==> src/rtl/led_ctrl_pkg.sv <==
// Shared encodings for the LED sequencer.
//   mode_e  : command mode field encodings (OFF/ON/BLINK/PWM)
//   state_e : sequencer FSM states
//   PWM_W   : width of the PWM duty/counter
package led_ctrl_pkg;

  typedef enum logic [1:0] {
    MODE_OFF   = 2'd0,
    MODE_ON    = 2'd1,
    MODE_BLINK = 2'd2,
    MODE_PWM   = 2'd3
  } mode_e;

  typedef enum logic [2:0] {
    ST_IDLE,
    ST_STEADY,
    ST_PWM,
    ST_BLK_ON,
    ST_BLK_OFF
  } state_e;

  localparam int unsigned PWM_W = 8;

endpackage

==> src/rtl/tick_prescaler.sv <==
// Divides clk down to a one-cycle tick pulse every TICK_DIV cycles.
//   clk  : clock
//   rst  : synchronous active-high reset
//   clr  : restart the count from 0 (wins over counting)
//   tick : high while the count sits at TICK_DIV-1
module tick_prescaler #(
  parameter int unsigned TICK_DIV = 50000
) (
  input  logic clk,
  input  logic rst,
  input  logic clr,
  output logic tick
);

  localparam int unsigned W = (TICK_DIV > 2) ? $clog2(TICK_DIV) : 1;
  localparam logic [W-1:0] LAST = W'(TICK_DIV - 1);

  logic [W-1:0] cnt;

  always_ff @(posedge clk) begin
    if (rst || clr) begin
      cnt <= '0;
    end else if (cnt == LAST) begin
      cnt <= '0;
    end else begin
      cnt <= cnt + 1'b1;
    end
  end

  assign tick = (cnt == LAST);

endmodule

==> src/rtl/led_seq_ctrl.sv <==
// Command-driven LED sequencer: steady, blink and PWM-dim patterns.
//   clk, rst      : clock, synchronous active-high reset
//   cmd_valid     : command present
//   cmd_ready     : command can be accepted (low only during a finite blink)
//   cmd_mode      : 0 OFF, 1 ON, 2 BLINK, 3 PWM
//   cmd_on_ticks  : blink on-phase ticks; [7:0] is the PWM duty
//   cmd_off_ticks : blink off-phase ticks
//   cmd_repeat    : blink cycles, 0 = forever
//   led           : registered LED drive
//   busy          : finite blink in progress
//   done          : one-cycle pulse when a finite blink completes
module led_seq_ctrl
  import led_ctrl_pkg::*;
#(
  parameter int unsigned TICK_DIV = 50000,
  parameter int unsigned CNT_W    = 16,
  parameter int unsigned REP_W    = 8
) (
  input  logic             clk,
  input  logic             rst,
  input  logic             cmd_valid,
  output logic             cmd_ready,
  input  logic [1:0]       cmd_mode,
  input  logic [CNT_W-1:0] cmd_on_ticks,
  input  logic [CNT_W-1:0] cmd_off_ticks,
  input  logic [REP_W-1:0] cmd_repeat,
  output logic             led,
  output logic             busy,
  output logic             done
);

  state_e             state, state_n;
  logic               led_n, done_n;
  logic [CNT_W-1:0]   phase, phase_n;
  logic [REP_W-1:0]   rep, rep_n;
  logic               rep_inf, rep_inf_n;
  logic [CNT_W-1:0]   on_lat, on_lat_n;
  logic [CNT_W-1:0]   off_lat, off_lat_n;
  logic [PWM_W-1:0]   duty, duty_n;
  logic [PWM_W-1:0]   pwm_cnt, pwm_n;
  logic               tick;
  logic               accept;

  // Phases are never zero length: a zero count behaves as one tick.
  function automatic logic [CNT_W-1:0] nz(input logic [CNT_W-1:0] v);
    return (v == '0) ? CNT_W'(1) : v;
  endfunction

  assign busy      = ((state == ST_BLK_ON) || (state == ST_BLK_OFF)) && !rep_inf;
  assign cmd_ready = !busy;
  assign accept    = cmd_valid && cmd_ready;

  tick_prescaler #(
    .TICK_DIV(TICK_DIV)
  ) u_presc (
    .clk (clk),
    .rst (rst),
    .clr (accept),
    .tick(tick)
  );

  always_comb begin
    state_n   = state;
    led_n     = led;
    done_n    = 1'b0;
    phase_n   = phase;
    rep_n     = rep;
    rep_inf_n = rep_inf;
    on_lat_n  = on_lat;
    off_lat_n = off_lat;
    duty_n    = duty;
    pwm_n     = pwm_cnt;

    case (state)
      ST_PWM: begin
        pwm_n = pwm_cnt + 1'b1;
        led_n = (pwm_n < duty);
      end
      ST_BLK_ON: begin
        if (tick) begin
          if (phase == CNT_W'(1)) begin
            state_n = ST_BLK_OFF;
            led_n   = 1'b0;
            phase_n = nz(off_lat);
          end else begin
            phase_n = phase - 1'b1;
          end
        end
      end
      ST_BLK_OFF: begin
        if (tick) begin
          if (phase == CNT_W'(1)) begin
            if (rep_inf || (rep > REP_W'(1))) begin
              if (!rep_inf) rep_n = rep - 1'b1;
              state_n = ST_BLK_ON;
              led_n   = 1'b1;
              phase_n = nz(on_lat);
            end else begin
              state_n = ST_IDLE;
              led_n   = 1'b0;
              done_n  = 1'b1;
              phase_n = '0;
              rep_n   = '0;
            end
          end else begin
            phase_n = phase - 1'b1;
          end
        end
      end
      default: ;
    endcase

    // Acceptance overrides the running pattern; a finite blink never
    // completes in an accept cycle because cmd_ready is low then.
    if (accept) begin
      on_lat_n  = cmd_on_ticks;
      off_lat_n = cmd_off_ticks;
      duty_n    = cmd_on_ticks[PWM_W-1:0];
      pwm_n     = '0;
      phase_n   = '0;
      rep_n     = '0;
      rep_inf_n = 1'b0;
      case (mode_e'(cmd_mode))
        MODE_OFF: begin
          state_n = ST_IDLE;
          led_n   = 1'b0;
        end
        MODE_ON: begin
          state_n = ST_STEADY;
          led_n   = 1'b1;
        end
        MODE_PWM: begin
          state_n = ST_PWM;
          led_n   = (cmd_on_ticks[PWM_W-1:0] != '0);
        end
        default: begin
          state_n   = ST_BLK_ON;
          led_n     = 1'b1;
          phase_n   = nz(cmd_on_ticks);
          rep_n     = cmd_repeat;
          rep_inf_n = (cmd_repeat == '0);
        end
      endcase
    end
  end

  always_ff @(posedge clk) begin
    if (rst) begin
      state   <= ST_IDLE;
      led     <= 1'b0;
      done    <= 1'b0;
      phase   <= '0;
      rep     <= '0;
      rep_inf <= 1'b0;
      on_lat  <= '0;
      off_lat <= '0;
      duty    <= '0;
      pwm_cnt <= '0;
    end else begin
      state   <= state_n;
      led     <= led_n;
      done    <= done_n;
      phase   <= phase_n;
      rep     <= rep_n;
      rep_inf <= rep_inf_n;
      on_lat  <= on_lat_n;
      off_lat <= off_lat_n;
      duty    <= duty_n;
      pwm_cnt <= pwm_n;
    end
  end

endmodule

==> config.mk <==
export PLATFORM = ihp-sg13g2
export DESIGN_NAME = led_seq_ctrl
export DESIGN_NICKNAME = d
export VERILOG_FILES = /design/src/rtl/led_ctrl_pkg.sv /design/src/rtl/tick_prescaler.sv /design/src/rtl/led_seq_ctrl.sv
export SDC_FILE = /design/constraint.sdc
export NUM_CORES = 1
export LEC_CHECK = 0
export BUFFER_PORTS_ARGS = -buffer_cell sg13g2_buf_2
export CORE_MARGIN = 17
export CORE_UTILIZATION = 45
export DETAILED_ROUTE_END_ITERATION = 16
export GPL_ROUTABILITY_DRIVEN = 0
export SYNTH_ARGS = -nofsm -noshare
export SYNTH_HDL_FRONTEND = slang
export SYNTH_SLANG_ARGS = --single-unit
==> constraint.sdc <==
create_clock -name clk -period 1.8 [get_ports clk]
set_input_delay 0.18 -clock clk [delete_from_list [all_inputs] [get_ports clk]]
set_output_delay 0.18 -clock clk [all_outputs]
set_load 0.1 [all_outputs]
-- Yosys cells after proc, flatten, opt, wreduce, memory -nomap -nowiden
Index checks and enable logic that the tools add are counted.
- bits in registers: 94
- input bits: 45
- logic and storage cells: 94
- $add $sub $neg: 4
- $lt $le $gt $ge: 2
- equality and inequality tests: 12
- muxes and demuxes: 36
- bitwise logic cells: 3
- reductions and logical operators: 26
- operator list (operator ; number):
    $mux W16 ; 10
    $mux W8 ; 7
    $logic_not A16 Y1 ; 3
    $pmux W16 S2 ; 1
    $add A16 B1 Y16 const B ; 1
    $eq A16 B1 Y1 const B ; 1
    $eq A16 B16 Y1 const B ; 1
    $sub A16 B1 Y16 const B ; 1
    $mux W3 ; 5
    $reduce_and A5 Y1 ; 2
    $ne A3 B2 Y1 const B ; 3
    $add A8 B1 Y8 const B ; 1
    $gt A8 B1 Y1 const B ; 1
    $logic_not A8 Y1 ; 1
    $lt A8 B8 Y1 ; 1
    $mux W1 ; 8
    $reduce_bool A8 Y1 ; 1
    $sub A8 B1 Y8 const B ; 1
    $eq A3 B2 Y1 const B ; 2
    $ne A3 B1 Y1 const B ; 2
    $pmux W2 S3 ; 1
    $pmux W3 S2 ; 1
    $reduce_bool A2 Y1 ; 3
    $reduce_and A4 Y1 ; 1
    other kinds (17) ; 24

-- Logic depth before layout (Yosys ltp)
Gate-level depths: netlist of the first run.
- word-level depth: 7
- depth in mapped cells: 10
- gate-level depth less buffers: 6

-- By module
From an unflattened synthesis of the first run, not the netlist that was laid out.
- cell total of the unflattened synthesis: 626
- area, all modules: 9515.7 sq um
- modules (own cells, without submodules) (module ; times used ; cells each ; area each (sq um)):
    led_seq_ctrl ; 1 ; 542 ; 7955.3
    tick_prescaler ; 1 ; 84 ; 1560.4

-- Worst setup path before layout of the first run
No wires, ideal clock.
- path type: register to register
- from: register state[1]
- to: register phase[11]
- arrival: 2.175 ns
- data required time: 1.674 ns
- slack: -0.502 ns
- cell stages (with the launch flop): 9
- path buffers: 2
- clock period less this slack: 2.302 ns
- cells stage by stage: dfrbpq_1 > buf_16 > nor2b_2 > a22oi_1 > buf_4 > nor2_1 > inv_1 > a221oi_1 > o21ai_1
- cells in the longest elaborated chain, start to end: 7
- elaborated cells on any way between the ends: 12
- those cells by class: eq/ne (4); mux (2); reduce/logical (6)
- ends and longest elaborated chain (what ; RTL line ; source):
    from (decl) ; led_seq_ctrl.sv:32 ; state_e state, state_n;
    from (signal assigned) ; led_seq_ctrl.sv:160 ; state <= state_n;
    $eq A3 B2 Y1 or $eq A3 B3 Y1 (tied branches) ; led_seq_ctrl.sv:49 ; assign busy = ((state == ST_BLK_ON) || (state == ST_BLK_OFF)) && !rep_inf;
    $logic_or A1 B1 Y1 (*) ; led_seq_ctrl.sv:49 ;
    $logic_and A1 B1 Y1 (*) ; led_seq_ctrl.sv:49 ;
    net busy ; led_seq_ctrl.sv:28 ; output logic busy,
    $logic_not A1 Y1 (*) ; led_seq_ctrl.sv:50 ; assign cmd_ready = !busy;
    net cmd_ready ; led_seq_ctrl.sv:22 ; output logic cmd_ready,
    $logic_and A1 B1 Y1 (*) ; led_seq_ctrl.sv:51 ; assign accept = cmd_valid && cmd_ready;
    $ne A3 B2 Y1 (no source line) or $reduce_bool A3 Y1 (tied branches) ; -- ;
    $reduce_and A3 Y1 (no source line) ; -- ;
    to (signal assigned) ; led_seq_ctrl.sv:163 ; phase <= phase_n;
    to (decl) ; led_seq_ctrl.sv:34 ; logic [CNT_W-1:0] phase, phase_n;
Mark *: on every way through the listed nets, which the timed path passes. The rest lies on a longest branch.
A chain may end at the register's enable or synchronous reset.

-- Final worst setup path of the first run
- from: register phase[4]
- to: register rep[6]
- cells in the longest elaborated chain, start to end: 3
- ends and longest elaborated chain (what ; RTL line ; source):
    $eq A16 B1 Y1 ; led_seq_ctrl.sv:92 ; if (phase == CNT_W'(1)) begin
    $reduce_bool A2 Y1 (no source line) ; -- ;
    $reduce_and A4 Y1 (no source line) ; -- ;
    to (signal assigned) ; led_seq_ctrl.sv:164 ; rep <= rep_n;
    to (decl) ; led_seq_ctrl.sv:35 ; logic [REP_W-1:0] rep, rep_n;
No other way between the ends.

==> results.md, run 1 <==
- Reg2reg path depth: 6
- Pwr dens: 439 nW/um^2
- Worst-path clk slew: approximately 0.030 ns
- Outcome: finished with violations
- Hold Path Stages: 3
- Min Tclk post-route: 1.61 ns
- Unique cell type count in the Yosys netlist: 39
- Length of routed wiring on Metal2: 11000 microns
- Final hold slack: around 0.051 ns
- Commonest non-fill, non-tap cell in the layout: nand2_1
- Failing checks: max-fanout violations
- Largest area contributor in the netlist: dfrbpq_1
- Core footprint: 21300 sq um
- Synth Cell Area: 9990 sq um
- Worst r2r src: phase[4]
- Initial Utilization: 46.9%
- Routed wl Metal3: 9180 microns
- Worst-skew pair later-pin latency: 0.30 ns
- Final Skew: 0.00414 ns
- DRT iter0 DRCs: 383
- Fin. max-slew vios: 0
- Slew Limit Headroom: 86.6%
- P_leak: 646 nW
- Worst Setup Start Kind: flip-flop
- Synthesized flop and latch total: 86
- Largest net degree at the start of global routing: 17
- Max clock buf depth: 2
- Gr usage total: 9.23%
- Synth top area share: a little over two fifths
- Share of post-route cells with drive strength above 1: 11.0%
- Max VDD drop: 5.11 mV
- Setup TNS: 0 ns
- R2R setup slack: 0.19 ns
- Die area: between 30000 and 40000 sq um
- Resize count post-CTS: 0
- RR Endpoint: rep[6]
- Metal4 wire length: ~2000 microns
- Final hold vios: 0
- Synth Instances: 680
- Vias per std cell: 6.44
- First-pass GRT wire length: 35100 microns
- Critical Path End Type: flip-flop
- Area Overhead vs Synth: 17.2%
- Area contributors post-synth: dfrbpq_1, nand2_1, a21oi_1
- DR vias: 5457
- Sequential area share after synthesis: 42.2%
- Die Height: 183 microns
- Clock Sinks: 86
- IO Pins: 49
- Min-Delay Path Class: input pin to flip-flop
- Number of buffers created by CTS: 17
- Crit-path max FO: 5
- CTS tree: done
- Port bufs: 48
- Horiz. Die Dim: 183 microns
- Max frequency: just over 600 MHz
- Arrival @ worst endpoint: 1.78 ns
- Vias in the first global route: 5425
- Initial antenna violation count: 0
- H-tree depth: 4
- Tcrit/Tclk final: between 80% and 90%
- Critical setup path kind: flip-flop to flip-flop
- Post-synth top flop: dfrbpq_1
- Hold Crit Start: cmd_off_ticks[1]
- DR WL/cell: 26.3 microns
- Total power: approximately 5.1 mW
- Final instance area: 11700 sq um
- Most frequent cells in the layout: nand2_1, dfrbpq_1, tiehi, a21oi_1, buf_1
- Maxcap violations: 0
- Final net count: approximately 890
- Antenna Nets Post-Route: 0
- HPWL after DPL: about 18000 microns
- Post-Route WL: 22300 microns
- Setup violators final: 0
- # rows: 38
- Hold worst-path end: off_lat[1]
- Tapcell Cnt: 0
- Worst-Margin Slew: 0.335 ns
- Avg Cell Area, Syn: 14.7 sq um
- RSZ-0062 raised after global routing: no
- Antenna Cells: 0
- Req. time, crit path: 1.97 ns
- Post-route DRC: 0
- Total gr overflow: 0
- Max-fanout violation count: 1
- TritonRoute pass-1 iters: 5
- DP Area: 10900 sq um
- CTS root buf: buf_8
- YS warnings: 1
## through the flow
stage	setup slack [ns]	utilization, %	instances
3_5_place_dp	0.141	51.0	818
6_report	0.195	54.9	848
5_1_grt	0.0468	54.9	848
4_1_cts	0.130	54.8	845
2_1_floorplan	0.143	-	765
3_3_place_gp	0.206	51.0	818
## routing by layer
metal | track usage (%) | share of wire, %
Metal2 | 23.7 | 49
Metal3 | 13.6 | 41
Metal4 | 0.801 | 8.8
Metal5 | 0.0734 | 0.63
## critical path, cell delays in order (launching register included)
cell and delay (ns):
dfrbpq_1 0.22, or2_1 0.14, nor4_2 0.17, nand4_1 0.32
nor4_1 0.36, nand3_1 0.19, nand3_1 0.08
## kinds of logic after synthesis
logic type,after synthesis,share of synthesized area (%)
AOI/OAI and AO/OA,146,14.7
xor gates and xnor gates,24,3.49
buffers and inverters,84,7.79
DFF,86,42.2
muxes,6,1.11
other,1,0.0727
and+or+nand+nor,333,30.6
## Yosys cell counts, types with 2 or more instances
| library cell | n |
|---|---|
| xor2_1 | 13 |
| inv_1 | 27 |
| dfrbpq_1 | 86 |
| buf_8 | 3 |
| nor3_2 | 5 |
| nor4_2 | 7 |
| and3_1 | 8 |
| nand2b_1 | 7 |
| a21oi_1 | 62 |
| nand2b_2 | 2 |
| or4_1 | 5 |
| or2_1 | 10 |
| and2_1 | 10 |
| nand3_1 | 38 |
| nand2_1 | 108 |
| buf_1 | 25 |
| nor2_1 | 49 |
| o21ai_1 | 45 |
| nand4_1 | 14 |
| nor2_2 | 2 |
| nor2b_1 | 7 |
| mux2_1 | 5 |
| a21o_1 | 10 |
| nor3_1 | 21 |
| buf_2 | 19 |
| nand2_2 | 3 |
| buf_4 | 8 |
| a221oi_1 | 16 |
| a22oi_1 | 13 |
| xnor2_1 | 11 |
| or3_1 | 5 |
| nand3b_1 | 6 |
| buf_16 | 2 |
| nor4_1 | 23 |
## registers in the layout (all words and copies together) (netlist names), 3 cells and up
signal	flops
off_lat	16
on_lat	16
phase	16
pwm_cnt	8
rep	8
state	3
u_presc.cnt	16
## report_power, final
| group | internal (mW) | switching (mW) |
|---|---|---|
| Combinational | 0.157 | 0.275 |
| Clock | 1.35 | 0.628 |
| Sequential | 2.67 | 0.0523 |
| Total | 4.18 | 0.955 |
## worst max-delay path by stage
stage / start / to / slack, ns
after detailed placement: state[1] / phase[11] / 0.14
final: phase[4] / rep[6] / 0.19
after global routing: phase[8] / rep[3] / 0.05
after floorplan: state[1] / phase[11] / 0.14
after CTS: state[1] / phase[11] / 0.13
after global placement: state[1] / phase[11] / 0.21
## final cells by class
class | instances | area, sq um
multi-input combinational | 509 | 5000
timing repair buffer | 113 | 920
inverter | 27 | 149
tie | 86 | 624
clock inverter | 10 | 54.4
fill | 1235 | 9600
clock buffer | 17 | 749
sequential | 86 | 4210
## timing repair
item,in CTS,in global routing
setup endpoints to repair,0,15
hold buffers,0,0
setup buffers,0,3
Note: power is estimated with default switching activity, not from simulation.
==> run 2, diff against run 1 <==
--- a/config.mk
+++ b/config.mk
@@ -7,9 +7,10 @@
 export LEC_CHECK = 0
 export BUFFER_PORTS_ARGS = -buffer_cell sg13g2_buf_2
 export CORE_MARGIN = 17
-export CORE_UTILIZATION = 45
+export CORE_UTILIZATION = 59
 export DETAILED_ROUTE_END_ITERATION = 16
 export GPL_ROUTABILITY_DRIVEN = 0
+export PLACE_DENSITY = 0.81
 export SYNTH_ARGS = -nofsm -noshare
 export SYNTH_HDL_FRONTEND = slang
 export SYNTH_SLANG_ARGS = --single-unit
==> run 2 against run 1 <==
The flow still finishes with violations (max-fanout violations). Combinational power about the same. Maximum frequency decreased by 4.9%. Sequential cell count unchanged. Highest routed layer unchanged.
==> results.md, run 2 (same netlist as run 1, synthesis figures left out) <==
- Outcome: finished with violations (unchanged)
- Failing checks: max-fanout violations (unchanged)
- Req. time, crit path: 1.99 ns (was 1.97 ns)
- NetSw: 841 uW (was 955 uW)
- Combinational power share: 9.8% (was 8.4%)
- Part of the power in the clock network: 27.6% (was 38.5%)
- Crit-path slowest cell: nand4_1 (was nor4_1)
- Total gr overflow: 0 (unchanged)
- P_leak: 349 nW (was 646 nW)
- Core footprint: 16200 sq um (was 21300 sq um)
- Postcts setup bufs: 0 (unchanged)
- Port bufs: 48 (unchanged)
- Critical Path End Type: flip-flop (unchanged)
- Vias in the first global route: 5302 (was 5425)
- RSZ-0062 raised after global routing: no (unchanged)
- Vias per std cell: 6.45 (was 6.44)
- Most frequent cells in the layout: nand2_1, dfrbpq_1, tiehi, a21oi_1, buf_1 (unchanged)
- Tapcell Cnt: 0 (unchanged)
- Horiz. Die Dim: 164 microns (was 183 microns)
- Final Skew: 0.00583 ns (was 0.00414 ns)
- H-tree depth: 4 (unchanged)
- CP Cell Sequence: nor3_1 > nand4_1 > buf_1 > o21ai_1 > nand3b_1 > a221oi_1 (was or2_1 > nor4_2 > nand4_1 > nor4_1 > nand3_1 > nand3_1)
- Max-fanout violation count: 1 (unchanged)
- Worst-Margin Slew: 0.440 ns (was 0.335 ns)
- Antenna Nets Post-Route: 0 (unchanged)
- Area Overhead vs Synth: 13.3% (was 17.2%)
- CTS root buf: buf_4 (was buf_8)
- Crit-path max FO: 6 (was 5)
- Min-Delay Path Class: input pin to flip-flop (unchanged)
- Final net count: 878 (was 885)
- Sequential fraction of design power: 62.6% (was 53.1%)
- Critical setup path kind: flip-flop to flip-flop (unchanged)
- Clock Sinks: 86 (unchanged)
- Worst Setup Start Kind: flip-flop (unchanged)
- Pwr dens: 385 nW/um^2 (was 439 nW/um^2)
- # rows: 33 (was 38)
- HPWL after DPL: 17200 microns (was 17800 microns)
- DR WL/cell: 25.5 microns (was 26.3 microns)
- Largest stage delay on the critical path: 0.41 ns (was 0.36 ns)
- Max clock buf depth: 2 (unchanged)
- Initial Utilization: 61.8% (was 46.9%)
- Switching Fraction: 19.3% (was 18.6%)
- Post-Route WL: 21500 microns (was 22300 microns)
- Resize count post-CTS: 0 (unchanged)
- Die area: 26900 sq um (was 33500 sq um)
- Final hold slack: 0.0159 ns (was 0.0506 ns)
- Initial antenna violation count: 0 (unchanged)
- Final hold vios: 0 (unchanged)
- Maxcap violations: 0 (unchanged)
- Antenna Cells: 0 (unchanged)
- Largest net degree at the start of global routing: 17 (unchanged)
- Max frequency: 592 MHz (was 623 MHz)
- Fin. max-slew vios: 0 (unchanged)
- Min Tclk post-route: 1.69 ns (was 1.61 ns)
- Metal2 Use GR: 28.7% (was 23.7%)
- Die Height: 164 microns (was 183 microns)
- Worst-skew pair later-pin latency: 0.34 ns (was 0.30 ns)
- Number of buffers created by CTS: 17 (unchanged)
- Slew Limit Headroom: 82.4% (was 86.6%)
- Worst-path clk slew: 0.04 ns (was 0.03 ns)
- Tcrit/Tclk final: 93.8% (was 89.2%)
- Gr usage total: 11.1% (was 9.23%)
- CTS tree: done (unchanged)
- Setup TNS: 0 ns (unchanged)
- Most used routing layer: Metal2 (unchanged)
- DRT iter0 DRCs: 606 (was 383)
- Internal power: 3.51 mW (was 4.18 mW)
- Share of post-route cells with drive strength above 1: 10.9% (was 11.0%)
- GRT Metal4 Usage: 1.00% (was 0.801%)
- Max VDD drop: 5.16 mV (was 5.11 mV)
- Post-route DRC: 0 (unchanged)
- Setup violators final: 0 (unchanged)
- DR vias: 5425 (was 5457)
- Total power: 4.35 mW (was 5.13 mW)
- First-pass GRT wire length: 34500 microns (was 35100 microns)
- Arrival @ worst endpoint: 1.88 ns (was 1.78 ns)
- Metal3 Usage GRT: 16.4% (was 13.6%)
- IO Pins: 49 (unchanged)
- Commonest non-fill, non-tap cell in the layout: nand2_1 (unchanged)
- TritonRoute pass-1 iters: 5 (unchanged)
[run 2: changes by cell type in the layout (fill, tap and decap cells not counted)]
cell,previous run,this run
dlygate4sd3_1,0,3
buf_8,1,16
buf_1,61,52
buf_16,16,0
[run 2: final cells by class]
type                    instances  area, sq um
fillers                       805         4850
flip-flops and latches         86         4210
clock buffers                  17          392
repair buffers                106          889
inverters                      27          149
clock inverters                10         54.4
tie cells                      86          624
multi-input cells             509         5000
[run 2: per-layer routing]
layer	vias to the layer above	routed length, microns	share of wire [%]
Metal2	2398	10700	50
Metal4	12	2070	9.6
Metal5	-	76	0.35
Metal1	2672	-	-
Metal3	343	8630	40
[run 2: power groups by stage]
stage | logic (mW) | clock network [mW] | registers (mW)
after floorplan | 0.299 | 0 | 2.73
after global placement | 0.398 | 0 | 2.75
after detailed placement | 0.407 | 0 | 2.75
after CTS | 0.411 | 1.22 | 2.72
after global routing | 0.469 | 1.29 | 2.73
final | 0.428 | 1.20 | 2.72
[run 2: critical path, delay by kind of cell, from the launching register on]
family                 cells  cell delay (ns)
AOI/OAI and AO/OA          2             0.28
buffers and inverters      1             0.23
DFF                        1             0.22
and+or+nand+nor            3             0.82
[run 2: what timing repair did]
item | 4_1_cts | 5_1_grt
setup endpoints to repair | 0 | 0
hold endpoints to repair | 3 | 2
hold buffers | 1 | 2
[run 2: final timing paths]
path	startpoint	endpoint	slack [ns]	cells after the start
worst max-delay path	phase[8]	phase[4]	0.11	6
worst min register to register	off_lat[0]	off_lat[0]	0.30	2
worst max register to register	phase[8]	phase[4]	0.11	6
worst min-delay path	cmd_off_ticks[4]	off_lat[4]	0.02	3
[run 2: per-stage QoR]
| step | cell area, sq um | cells | worst slack (ns) | util (%) |
|---|---|---|---|---|
| finish | 11300 | 841 | 0.112 | 70.0 |
| global placement | 10800 | 811 | 0.266 | 66.9 |
| floorplan | 10600 | 765 | 0.143 | - |
| CTS | 11300 | 839 | 0.131 | 69.8 |
| global route | 11300 | 841 | 0.0464 | 70.0 |
| detailed placement | 10800 | 811 | 0.218 | 66.9 |
==> run 3, diff against run 2 <==
--- a/config.mk
+++ b/config.mk
@@ -11,6 +11,7 @@
 export DETAILED_ROUTE_END_ITERATION = 16
 export GPL_ROUTABILITY_DRIVEN = 0
 export PLACE_DENSITY = 0.81
+export RECOVER_POWER = 25
 export SYNTH_ARGS = -nofsm -noshare
 export SYNTH_HDL_FRONTEND = slang
 export SYNTH_SLANG_ARGS = --single-unit
==> constraint.sdc (replaced) <==
create_clock -name clk -period 1.8 [get_ports clk]
set_input_delay 0.36 -clock clk [delete_from_list [all_inputs] [get_ports clk]]
set_output_delay 0.36 -clock clk [all_outputs]
set_load 0.1 [all_outputs]
==> run 3 against run 2 <==
The flow still finishes with violations (max-fanout violations). Cell count is 0.12% higher. Non-clock buffer count is 1 higher. Sequential cell count is the same. Clock skew is essentially flat. Combinational power down 2%. Critical path type is now flip-flop to output pin. Largest power group unchanged.
==> results.md, run 3 (same netlist as run 1, synthesis figures left out) <==
- Max VDD drop: 10.4 mV (was 5.16 mV)
- Min-Delay Path Class: input pin to flip-flop (unchanged)
- Req. time, crit path: 1.44 ns (was 1.99 ns)
- Filler Cell Count: 796 (was 805)
- Post-route DRC: 0 (unchanged)
- CTS root buf: buf_4 (unchanged)
- R2R setup slack: 0.17 ns (was 0.11 ns)
- Worst-path clk slew: 0.03 ns (was 0.04 ns)
- Largest net degree at the start of global routing: 17 (unchanged)
- First-pass GRT wire length: 32800 microns (was 34500 microns)
- Register area: 4210 sq um (unchanged)
- Setup crit start: state[1] (was phase[8])
- Setup TNS: 0 ns (unchanged)
- Commonest non-fill, non-tap cell in the layout: nand2_1 (unchanged)
- IO Pins: 49 (unchanged)
- Routed wl Metal3: 8440 microns (was 8630 microns)
- Worst-Margin Slew: 0.427 ns (was 0.440 ns)
- DRT iter0 DRCs: 375 (was 606)
- Min Tclk post-route: 1.67 ns (was 1.69 ns)
- Worst-skew pair later-pin latency: 0.34 ns (about the same)
- Clock Sinks: 86 (unchanged)
- Tcrit/Tclk final: 92.6% (was 93.8%)
- CP endpoint: cmd_ready (was phase[4])
- Final hold vios: 0 (unchanged)
- P_leak: 352 nW (was 349 nW)
- Initial Utilization: 61.8% (unchanged)
- Area Overhead vs Synth: 13.0% (was 13.3%)
- Length of routed wiring on Metal2: 10300 microns (was 10700 microns)
- Max frequency: 600 MHz (was 592 MHz)
- Pwr dens: 384 nW/um^2 (was 385 nW/um^2)
- TritonRoute pass-1 iters: 4 (was 5)
- Initial antenna violation count: 0 (unchanged)
- Resize count post-CTS: 0 (unchanged)
- CTS tree: done (unchanged)
- Horiz. Die Dim: 164 microns (unchanged)
- Number of buffers created by CTS: 17 (unchanged)
- Post-Route WL: 20800 microns (was 21500 microns)
- Vias per std cell: 6.33 (was 6.45)
- DR WL/cell: 24.7 microns (was 25.5 microns)
- Antenna Nets Post-Route: 0 (unchanged)
- Antenna Cells: 0 (unchanged)
- Footprint of the multi-input gates: 4990 sq um (was 5000 sq um)
- RSZ-0062 raised after global routing: no (unchanged)
- Final Non-Filler Cells: 842 (was 841)
- Slew Limit Headroom: 83.0% (was 82.4%)
- Metal4 wire length: 1930 microns (was 2070 microns)
- Core footprint: 16200 sq um (unchanged)
- Worst r2r src: state[1] (was phase[8])
- Die area: 26900 sq um (unchanged)
- Final Skew: 0.00569 ns (was 0.00583 ns)
- CTS hold repair buffers: 0 (was 1)
- Critical setup path kind: flip-flop to output pin (was flip-flop to flip-flop)
- Die Height: 164 microns (unchanged)
- Max-fanout violation count: 1 (unchanged)
- DR vias: 5333 (was 5425)
- Final net count: 879 (was 878)
- Total gr overflow: 0 (unchanged)
- Fin. max-slew vios: 0 (unchanged)
- H-tree depth: 4 (unchanged)
- HPWL after DPL: 16600 microns (was 17200 microns)
- Tapcell Cnt: 0 (unchanged)
- Critical Path End Type: output pin (was flip-flop)
- Crit-path max FO: 7 (was 6)
- Vias in the first global route: 5175 (was 5302)
- Cells after DPL: 814 (was 811)
- Port bufs: 48 (unchanged)
- Share of post-route cells with drive strength above 1: 10.7% (was 10.9%)
- Worst Setup Start Kind: flip-flop (unchanged)
- Most frequent cells in the layout: nand2_1, dfrbpq_1, tiehi, a21oi_1, buf_1 (unchanged)
- # rows: 33 (unchanged)
- Arrival @ worst endpoint: 1.31 ns (was 1.88 ns)
- Gr usage total: 10.7% (was 11.1%)
- Setup violators final: 0 (unchanged)
- Outcome: finished with violations (unchanged)
- Max clock buf depth: 2 (unchanged)
- Failing checks: max-fanout violations (unchanged)
- RR Endpoint: off_lat[5] (was phase[4])
- Maxcap violations: 0 (unchanged)
- Reg2reg path depth: 9 (was 6)
-- run 3: changes by cell type in the layout (fill, tap and decap cells not counted), sizes merged --
cell / before / now
buf: 120 / 124
dlygate4sd3: 3 / 0
-- run 3: what timing repair did --
item / in CTS / in global routing
setup endpoints to repair: 2 / 0
endpoints found under the hold margin: 0 / 0
setup buffers: 1 / 0
-- run 3: through the flow --
stage	power (mW)	area (sq um)	setup WS (ns)	util (%)	hold WS [ns]
6_report	4.33	11300	0.132	69.8	0.153
5_1_grt	4.48	11300	0.0207	69.8	0.136
4_1_cts	4.35	11300	0.115	69.9	0.143
3_5_place_dp	3.16	10800	0.206	67.1	0.302
3_3_place_gp	3.15	10800	0.224	67.1	0.290
2_1_floorplan	3.03	10600	0.143	-	0.272
-- run 3: worst max-delay path, cell delays in order, from the launching register on --
cell,delay (ns)
dfrbpq_1,0.26
nor2b_2,0.16
a22oi_1,0.11
buf_1,0.13
nor2_2,0.07
inv_2,0.04
buf_2,0.19
-- run 3: worst min-delay path by stage --
stage                     startpoint         end  slack (ns)  depth (start not counted)
after floorplan               rep[7]      rep[7]        0.27                          2
after global placement    off_lat[0]  off_lat[0]        0.29                          2
after detailed placement  off_lat[0]  off_lat[0]        0.30                          2
after CTS                        rst   phase[10]        0.14                          2
after global routing             rst   phase[10]        0.14                          2
final                            rst   phase[10]        0.15                          2
-- run 3: where the power goes --
part / internal (mW) / total, mW / switching [mW]
combinational: 0.152 / 0.421 / 0.268
clock: 0.688 / 1.19 / 0.504
sequential: 2.67 / 2.72 / 0.0525
-- run 3: final cells by class --
class,instances,area share (%)
Timing Repair Buffer,107,7.70
Clock inverter,10,0.482
Inverter,27,1.32
Tie cell,86,5.53
Clock buffer,17,3.47
Multi-Input combinational cell,509,44.2
Sequential cell,86,37.3
-- run 3: per-layer routing --
layer | vias up | global-route usage, % | part of all wire (%)
Metal4 | 8 | 1.41 | 9.3
Metal1 | 2670 | - | -
Metal5 | - | 0 | 0.28
Metal2 | 2369 | 27.3 | 50
Metal3 | 286 | 15.7 | 41
